File: src/rtl/su_distributor_pkg.sv
// su_pkg: definitions shared by the spatial-unrolling blocks (the su_distributor
// fan-out and the su_adder_v1 reduction tree).
//   MODE_*  : 2-bit operand-distribution mode encodings
//   state_t : distributor FSM state (ST_FILL collects lanes, ST_HOLD presents them)
package su_pkg;

  localparam logic [1:0] MODE_SCATTER = 2'b00;
  localparam logic [1:0] MODE_DIRECT  = 2'b01;
  localparam logic [1:0] MODE_BCAST   = 2'b10;
  localparam logic [1:0] MODE_CLEAR   = 2'b11;

  typedef enum logic {
    ST_FILL = 1'b0,
    ST_HOLD = 1'b1
  } state_t;

endpackage

File: src/rtl/su_distributor_if.sv
// su_distributor_if: bundles the operand input handshake and the lane-vector
// output handshake of su_distributor.
//   in_valid/in_ready/in_data/in_mode/in_dst : one operand word per handshake
//   out_valid/out_ready/out_data             : full lane vector to the PE array
//   out_lane_valid                           : per-lane loaded flags
// master = upstream/PE-array side, slave = distributor side.
interface su_distributor_if #(
  parameter int DATA_BITWIDTH = 16,
  parameter int NUM_PE        = 8
);
  localparam int LANE_BITS = $clog2(NUM_PE);

  logic                            in_valid;
  logic                            in_ready;
  logic [DATA_BITWIDTH-1:0]        in_data;
  logic [1:0]                      in_mode;
  logic [LANE_BITS-1:0]            in_dst;
  logic                            out_valid;
  logic                            out_ready;
  logic [NUM_PE*DATA_BITWIDTH-1:0] out_data;
  logic [NUM_PE-1:0]               out_lane_valid;

  modport master (
    output in_valid, in_data, in_mode, in_dst, out_ready,
    input  in_ready, out_valid, out_data, out_lane_valid
  );

  modport slave (
    input  in_valid, in_data, in_mode, in_dst, out_ready,
    output in_ready, out_valid, out_data, out_lane_valid
  );
endinterface

File: src/rtl/su_dist_lane.sv
// su_dist_lane: one operand lane register with a loaded flag.
//   clk, rst : clock, synchronous active-high reset (zeroes data and flag)
//   we, load : write load into the lane and mark it valid
//   clr      : zero the data and drop the flag
//   inv      : drop the flag only; data is kept for inspection after release
//   data     : lane contents
//   valid    : lane holds a word for the current vector
module su_dist_lane #(
  parameter int DATA_BITWIDTH = 16
) (
  input  logic                     clk,
  input  logic                     rst,
  input  logic                     we,
  input  logic                     clr,
  input  logic                     inv,
  input  logic [DATA_BITWIDTH-1:0] load,
  output logic [DATA_BITWIDTH-1:0] data,
  output logic                     valid
);

  always_ff @(posedge clk) begin
    if (rst || clr) data <= '0;
    else if (we)    data <= load;
  end

  always_ff @(posedge clk) begin
    if (rst || clr || inv) valid <= 1'b0;
    else if (we)           valid <= 1'b1;
  end

endmodule

File: src/rtl/su_distributor.sv
// su_distributor: stages one operand word per handshake into NUM_PE lane
// registers (scatter / direct / broadcast / clear) and presents the full lane
// vector to the PE array once every lane is loaded, holding it until accepted.
//   clk, rst : clock, synchronous active-high reset
//   bus      : su_distributor_if slave modport (input word handshake, output
//              vector handshake, per-lane loaded flags)
module su_distributor
  import su_pkg::*;
#(
  parameter int DATA_BITWIDTH = 16,
  parameter int NUM_PE        = 8
) (
  input logic        clk,
  input logic        rst,
  su_distributor_if.slave bus
);

  localparam int LANE_BITS = $clog2(NUM_PE);

  state_t               state;
  state_t               state_next;
  logic [LANE_BITS-1:0] scatter_ptr;
  logic                 in_ready;
  logic                 out_valid;
  logic                 accept;
  logic                 do_clear;
  logic                 release_vec;
  logic [NUM_PE-1:0]    lane_we;
  logic [NUM_PE-1:0]    lane_valid;
  logic [NUM_PE-1:0]    valid_next;

  // Write decode for the accepted word, and the flag vector it will produce.
  always_comb begin
    accept      = bus.in_valid && in_ready;
    do_clear    = accept && (bus.in_mode == MODE_CLEAR);
    release_vec = (state == ST_HOLD) && bus.out_ready;
    lane_we     = '0;
    for (int i = 0; i < NUM_PE; i++) begin
      if (accept) begin
        case (bus.in_mode)
          MODE_SCATTER: lane_we[i] = (scatter_ptr == LANE_BITS'(i));
          MODE_DIRECT:  lane_we[i] = (bus.in_dst == LANE_BITS'(i));
          MODE_BCAST:   lane_we[i] = 1'b1;
          default:      lane_we[i] = 1'b0;
        endcase
      end
    end
    valid_next = do_clear ? '0 : (lane_valid | lane_we);
  end

  // FSM state register
  always_ff @(posedge clk) begin
    if (rst) state <= ST_FILL;
    else     state <= state_next;
  end

  // FSM next state: CLEAR yields an all-zero flag vector, so it never fills.
  always_comb begin
    state_next = state;
    case (state)
      ST_FILL: if (accept && (&valid_next)) state_next = ST_HOLD;
      ST_HOLD: if (bus.out_ready)           state_next = ST_FILL;
      default:                              state_next = ST_FILL;
    endcase
  end

  // FSM outputs: registered-state only, so no same-cycle refill after release.
  always_comb begin
    in_ready  = (state == ST_FILL) && !rst;
    out_valid = (state == ST_HOLD);
  end

  // Scatter pointer wraps naturally at NUM_PE (power of two).
  always_ff @(posedge clk) begin
    if (rst || release_vec) begin
      scatter_ptr <= '0;
    end else if (accept) begin
      case (bus.in_mode)
        MODE_SCATTER: scatter_ptr <= scatter_ptr + LANE_BITS'(1);
        MODE_DIRECT:  scatter_ptr <= scatter_ptr;
        default:      scatter_ptr <= '0;
      endcase
    end
  end

  for (genvar g = 0; g < NUM_PE; g++) begin : g_lane
    su_dist_lane #(
      .DATA_BITWIDTH(DATA_BITWIDTH)
    ) u_lane (
      .clk   (clk),
      .rst   (rst),
      .we    (lane_we[g]),
      .clr   (do_clear),
      .inv   (release_vec),
      .load  (bus.in_data),
      .data  (bus.out_data[g*DATA_BITWIDTH +: DATA_BITWIDTH]),
      .valid (lane_valid[g])
    );
  end

  assign bus.in_ready       = in_ready;
  assign bus.out_valid      = out_valid;
  assign bus.out_lane_valid = lane_valid;

endmodule

File: src/flat_wrapper.sv
// flat-port wrapper written by rule: the top's interface ports become plain ports
module su_distributor_flat import su_pkg::*;
#(
  parameter int DATA_BITWIDTH = 16,
  parameter int NUM_PE        = 8
)
  (clk, rst, bus_in_valid, bus_in_data, bus_in_mode, bus_in_dst, bus_out_ready, bus_in_ready, bus_out_valid, bus_out_data, bus_out_lane_valid);
  su_distributor_if #(.DATA_BITWIDTH(DATA_BITWIDTH), .NUM_PE(NUM_PE)) bus_i ();
  input logic clk;
  input logic rst;
  input wire logic [$bits(bus_i.in_valid)-1:0] bus_in_valid;
  input wire logic [$bits(bus_i.in_data)-1:0] bus_in_data;
  input wire logic [$bits(bus_i.in_mode)-1:0] bus_in_mode;
  input wire logic [$bits(bus_i.in_dst)-1:0] bus_in_dst;
  input wire logic [$bits(bus_i.out_ready)-1:0] bus_out_ready;
  output wire logic [$bits(bus_i.in_ready)-1:0] bus_in_ready;
  output wire logic [$bits(bus_i.out_valid)-1:0] bus_out_valid;
  output wire logic [$bits(bus_i.out_data)-1:0] bus_out_data;
  output wire logic [$bits(bus_i.out_lane_valid)-1:0] bus_out_lane_valid;
  assign bus_i.in_valid = bus_in_valid;
  assign bus_i.in_data = bus_in_data;
  assign bus_i.in_mode = bus_in_mode;
  assign bus_i.in_dst = bus_in_dst;
  assign bus_i.out_ready = bus_out_ready;
  assign bus_in_ready = bus_i.in_ready;
  assign bus_out_valid = bus_i.out_valid;
  assign bus_out_data = bus_i.out_data;
  assign bus_out_lane_valid = bus_i.out_lane_valid;
  su_distributor #(.DATA_BITWIDTH(DATA_BITWIDTH), .NUM_PE(NUM_PE)) u_core (.clk(clk), .rst(rst), .bus(bus_i));
endmodule
File: config.mk
export PLATFORM = ihp-sg13g2
export DESIGN_NAME = su_distributor_flat
export DESIGN_NICKNAME = d
export VERILOG_FILES = /design/src/rtl/su_distributor_pkg.sv /design/src/rtl/su_distributor_if.sv /design/src/rtl/su_dist_lane.sv /design/src/rtl/su_distributor.sv /design/src/flat_wrapper.sv
export SDC_FILE = /design/constraint.sdc
export NUM_CORES = 1
export LEC_CHECK = 0
export BUFFER_PORTS_ARGS = -buffer_cell sg13g2_buf_4
export CORE_UTILIZATION = 40
export DETAILED_ROUTE_END_ITERATION = 16
export HOLD_SLACK_MARGIN = 0.03
export REMOVE_ABC_BUFFERS = 1
export SLEW_MARGIN = 10
export SYNTH_ARGS = -nofsm -noshare
export SYNTH_HDL_FRONTEND = slang
export SYNTH_SLANG_ARGS = --single-unit
File: constraint.sdc
create_clock -name clk -period 2.07 [get_ports clk]
set_input_delay 0.3105 -clock clk [delete_from_list [all_inputs] [get_ports clk]]
set_output_delay 0.3105 -clock clk [all_outputs]
set_load 0.01 [all_outputs]
==> Word level (Yosys, flattened, before mapping) <==
Index checks and enable logic that the tools add are counted.
{ "totals": {"register_bits": 140, "in_bits": 25, "output_inout_bits": 138, "elab_cells": 74} }
{ "classes": {"n_addsub": 1, "eq_ne": 17, "muxes": 21, "bitwise": 3, "reduce_logical": 14} }
{ "op_table": {"columns": ["op", "n"], "rows": [
  ["3-bit == test, second input constant", 8],
  ["1-bit one-hot mux with 3 select lines", 8],
  ["3-bit by 2-bit == test with 1-bit output, second input constant", 4],
  ["1-bit two-way mux", 10],
  ["8-bit two-way mux", 1],
  ["8-bit OR", 1],
  ["8-bit AND reduction", 1],
  ["3-bit by 1-bit == test with 1-bit output, second input constant", 2],
  ["3-bit zero test", 2],
  ["3-bit one-hot mux with 2 select lines", 1],
  ["1-bit logical AND", 5],
  ["2-bit == test, second input constant", 2],
  ["3-bit by 1-bit adder with 3-bit output, second input constant", 1],
  ["1-bit logical OR", 3],
  ["2-bit by 1-bit == test with 1-bit output, second input constant", 1],
  ["2-bit zero test", 1],
  ["1-bit NOT", 2],
  ["1-bit one-hot mux with 2 select lines", 1],
  ["2-bit AND reduction", 1],
  ["1-bit zero test", 1]
]} }

==> Longest topological paths before layout <==
{ "depth": {"ltp_word": 10, "depth_mapped": 9, "depth_no_buf": 6} }

==> Hierarchy <==
Synthesis repeated with hierarchy kept, for this count alone.
{ "hier_totals": {"cells_unflattened": 684, "area_unflattened_um2": 12453.9} }
{ "modules_own_cells": {"columns": ["module", "n_inst", "cells_per_inst", "area_each_um2", "seq_area_each_um2"], "rows": [
  ["su_dist_lane", 8, 74, 1422.5, 832.8],
  ["su_distributor", 1, 92, 1074.0, 196.0]
]} }

==> Least setup slack after synthesis <==
No wires, ideal clock.
{ "synth_path": {"path_type": "input port to flip-flop", "startpoint": "input bus_in_mode[0]", "endpoint": "register u_core.g_lane[3].u_lane.data[10]", "setup_ns": 0.120, "arrival_ns": 1.109, "setup_slack_ns": 0.840, "cell_stages": 9, "path_buffers": 3, "cell_sequence": "mux2_2 buf_8 nor2_2 a21oi_2 nand2b_2 buf_8 buf_8 nand2_2 a21oi_2"} }
{ "synth_via": {"elab_chain_cells": 3} }
{ "synth_lines": {"columns": ["item", "line_no", "source"], "rows": [
  ["start: declaration", "flat_wrapper.sv:13", "input wire logic [$bits(bus_i.in_mode)-1:0] bus_in_mode;"],
  ["2-bit == test, or another cell as far along", "su_distributor.sv:40", "case (bus.in_mode)"],
  ["1-bit one-hot mux with 3 select lines / 1-bit logical AND (equally long branches)", "su_distributor.sv:40, su_distributor.sv:35", null],
  ["1-bit two-way mux / 1-bit logical OR (equally long branches)", "su_distributor.sv:39, su_dist_lane.sv:22", null],
  ["end signal: assignment", "su_dist_lane.sv:23", "else if (we) data <= load;"],
  ["end: declaration", "su_dist_lane.sv:17", "output logic [DATA_BITWIDTH-1:0] data,"]
]} }
Several ways; a longest one is shown, not always the timed one.
A chain may end at the register's enable or synchronous reset.

==> Worst setup path after layout <==
{ "layout_path": {"startpoint": "register u_core.state (netlist: u_core.bus.out_valid)", "endpoint": "register u_core.g_lane[2].u_lane.data[0]"} }
{ "layout_via": {"elab_chain_cells": 5} }
{ "layout_lines": {"columns": ["item", "line_no", "source"], "rows": [
  ["start: declaration", "su_distributor.sv:20", "state_t state;"],
  ["start signal: assignment", "su_distributor.sv:54", "else state <= state_next;"],
  ["1-bit NOT (*)", "su_distributor.sv:69", "in_ready = (state == ST_FILL) && !rst;"],
  ["1-bit logical AND (*)", "su_distributor.sv:69", null],
  ["1-bit logical AND (*)", "su_distributor.sv:34", "accept = bus.in_valid && in_ready;"],
  ["1-bit logical AND", "su_distributor.sv:35", "do_clear = accept && (bus.in_mode == MODE_CLEAR);"],
  ["1-bit logical OR", "su_dist_lane.sv:22", "if (rst || clr) data <= '0;"],
  ["end signal: assignment", "su_dist_lane.sv:23", null],
  ["end: declaration", "su_dist_lane.sv:17", null]
]} }
Mark *: on every way between the ends. The rest lies on a longest branch, timed or not.

==> metrics <==
setup TNS=0 ps; DP HPWL=22570 µm; switch share=17.10%; Clock Sinks=140; DRT antenna net count=0; Max Cap Viol=0; Finished Core Util=54.31%; Critical Path RT=2320 ps; max-slew violations=0; register share of total power=50.5%; Antenna Cells=0; n_taps=0; RSZ-0062 raised after global routing=false; global route overflow=0; Peak VDD IR=10.47 mV; fmax=654.1 MHz; number of setup buffers added after CTS=0; Via density=5.184; Avg Cell Area, Syn=18.34 µm²; Final Skew=8.940 ps; Metal3 Use GR=14.66%; Mapped Cells=699; GRT Metal4 Usage=0%; H-tree Lvls=5; post-route Metal2 wirelength=15570 µm; Ys Warns=1; most frequent cell after synthesis=nand2_1; Min-Delay Endpoint=u_core.bus.out_valid; Comb power frac=5.2%; R2R Path End=u_core.g_lane[2].u_lane.data[0]; failing checks=fanout limit; Die Wd=214.0 µm; DRC violations left=0; worst reg2reg path depth=8; internal power=6.202 mW; CP Class=flip-flop to flip-flop; Clock Pin Slew Worst Setup and Hold Paths=20 ps; PortBufs=162; WL final=29710 µm; Clock Latency Late Sink=370 ps; FF+latch area=6858 µm²; Placed Area=15290 µm²; Min-Delay Path Class=input pin to flip-flop; GRT Total Usage=8.773%; mean routed wirelength per cell=28.13 µm; status=finished with violations; FF+latch count, synth=140; CP Data Arrival Time=1780 ps; clock share of power=44.3%; Final Hold Vio Count=0; Worst Hold Depth=4; Metal2 GRT Util=21.02%; period utilisation layout=73.86%; filler cell count=1752; CTS tree=built; die height=214.0 µm; Max Buffers Root-to-Sink=3; largest net degree at the start of global routing=17; boundary pin count=163; crit start category=flip-flop; First-pass DRT Iterations=4; Yosys cell types=32; GP Congestion=0.5208; footprint of the multi-input gates=4502 µm²; grt peak-use layer=Metal2; Worst Max-Slew Pin Slew=303.8 ps; initial antenna violation count=0; Std-Cell Rows=46; Hold Path Origin=bus_out_ready; Max transition margin=87.88%; top_reg_cell synth=dfrbpq_1; Layout area overhead=31.55%; worst-path fanout max=8; final instance area=16860 µm²; post-synthesis sequential area ratio=53.51%; pwr dens=443.8 nW/µm²; CTS Buf Count=49; Crit. End Element=flip-flop; first-iteration detailed-routing DRC count=257; top post-synthesis cells by area=dfrbpq_1 54%, nand2_1 10%, buf_8 7.9%; Static Leak=1002 nW; # setup viols final=0; core region area=31050 µm²; first-pass GRT wire length=44380 µm; wire length on Metal3=13610 µm; layout cell share with drive strength beyond 1=32.77%; vias in the first global route=5987; post_cts resized=0; Commonest cells post-synth=177 x nand2_1, 140 x dfrbpq_1, 103 x a21oi_1; Metal4 wire length=518 µm; max-fanout violation count=1; Root Buffer=buf_8; Synth top area share=53.51%; Reg2Reg Setup Slack=540 ps; Synth Cell Area=12820 µm²; Initial Utilization=41.28%; cts hold-fix bufs=0; area leader, netlist=dfrbpq_1; fin nets=1071; switching pwr=1.280 mW; via count=5474; FF-to-FF Start=u_core.bus.out_valid; die area=45800 µm²; Final min period=1529 ps; power after layout=7.483 mW
## how the worst max path moves through the flow
stage	start	endpoint
final	u_core.bus.out_valid	u_core.g_lane[2].u_lane.data[0]
after global routing	u_core.bus.out_valid	u_core.g_lane[2].u_lane.data[0]
after CTS	u_core.bus.out_valid	u_core.g_lane[2].u_lane.data[0]
after detailed placement	rst	u_core.g_lane[2].u_lane.data[0]
after global placement	rst	u_core.g_lane[2].u_lane.data[0]
after floorplan	rst	u_core.g_lane[0].u_lane.data[0]
## metal layers
metal	part of all wire (%)	vias up
Metal2	52	2466
Metal3	46	49
Metal4	1.7	0
Metal1	-	2959
Metal5	0	-
## critical path: stages (launching register included)
cell      delay, ps
dfrbpq_1        200
nor2_1          140
and2_1          240
nand3_1         160
nand2b_2        160
buf_8           120
buf_1           100
buf_1           210
a21oi_1          60
## layout make-up
class	count	area share, %
sequential	140	40.68
multi-input combinational	476	26.70
timing repair buffer	230	16.99
clock buffer	49	8.921
tie	140	6.026
clock inverter	12	0.3874
inverter	9	0.3013
## flip-flops by register name, summed over array words and instances (netlist names)
register,count
u_core.scatter_ptr,3
u_core.g_lane.u_lane.valid,8
u_core.g_lane.u_lane.data,128
u_core.bus.out_valid,1
## cell usage in the layout (no fill, tap or decap), types with 2 or more instances in the layout
master / netlist / layout
buf_2: 5 / 2
nand2b_2: 6 / 6
and2_1: 3 / 3
tiehi: 1 / 140
nor4_1: 3 / 3
nand2_1: 177 / 177
a21o_1: 4 / 4
buf_4: 6 / 162
inv_1: 8 / 20
nor2_2: 7 / 7
dfrbpq_1: 140 / 140
nand3_1: 2 / 2
nand2b_1: 7 / 7
buf_1: 16 / 65
a21oi_2: 45 / 45
nand2_2: 68 / 68
buf_16: 3 / 16
nand4_1: 2 / 2
nor3_1: 3 / 3
a22oi_1: 3 / 3
buf_8: 43 / 34
nor2b_1: 5 / 5
o21ai_1: 20 / 20
nor2_1: 9 / 9
a21oi_1: 103 / 103
mux2_2: 4 / 4
## metrics by stage
step / hold slack, ps / worst slack, ps / std cells
finish: 155.4 / 541.2 / 1056
detailed placement: 291.7 / 399.7 / 995
floorplan: 302.9 / 77.36 / 765
global route: 111.8 / 408.3 / 1056
CTS: 131.1 / 548.5 / 1056
global placement: 287.9 / 429.9 / 995
## cell families (layout without fill, tap and decap cells)
| logic type | after synthesis | count (layout) | synth area share (%) |
|---|---|---|---|
| buffers and inverters | 82 | 300 | 11.31 |
| AOI/OAI and AO/OA | 176 | 176 | 14.57 |
| DFF | 140 | 140 | 53.51 |
| muxes | 5 | 5 | 0.7644 |
| other | 1 | 140 | 0.05663 |
| and+or+nand+nor | 295 | 295 | 19.79 |
## power by group through the flow
| stage | Sequential, mW | Combinational, mW | Clock [mW] |
|---|---|---|---|
| after floorplan | 3.81 | 0.161 | 0 |
| after global placement | 3.81 | 0.391 | 0 |
| after detailed placement | 3.81 | 0.394 | 0 |
| after CTS | 3.78 | 0.396 | 3.34 |
| after global routing | 3.78 | 0.436 | 3.47 |
| final | 3.78 | 0.391 | 3.31 |
Power figures use the tool's default switching activity.
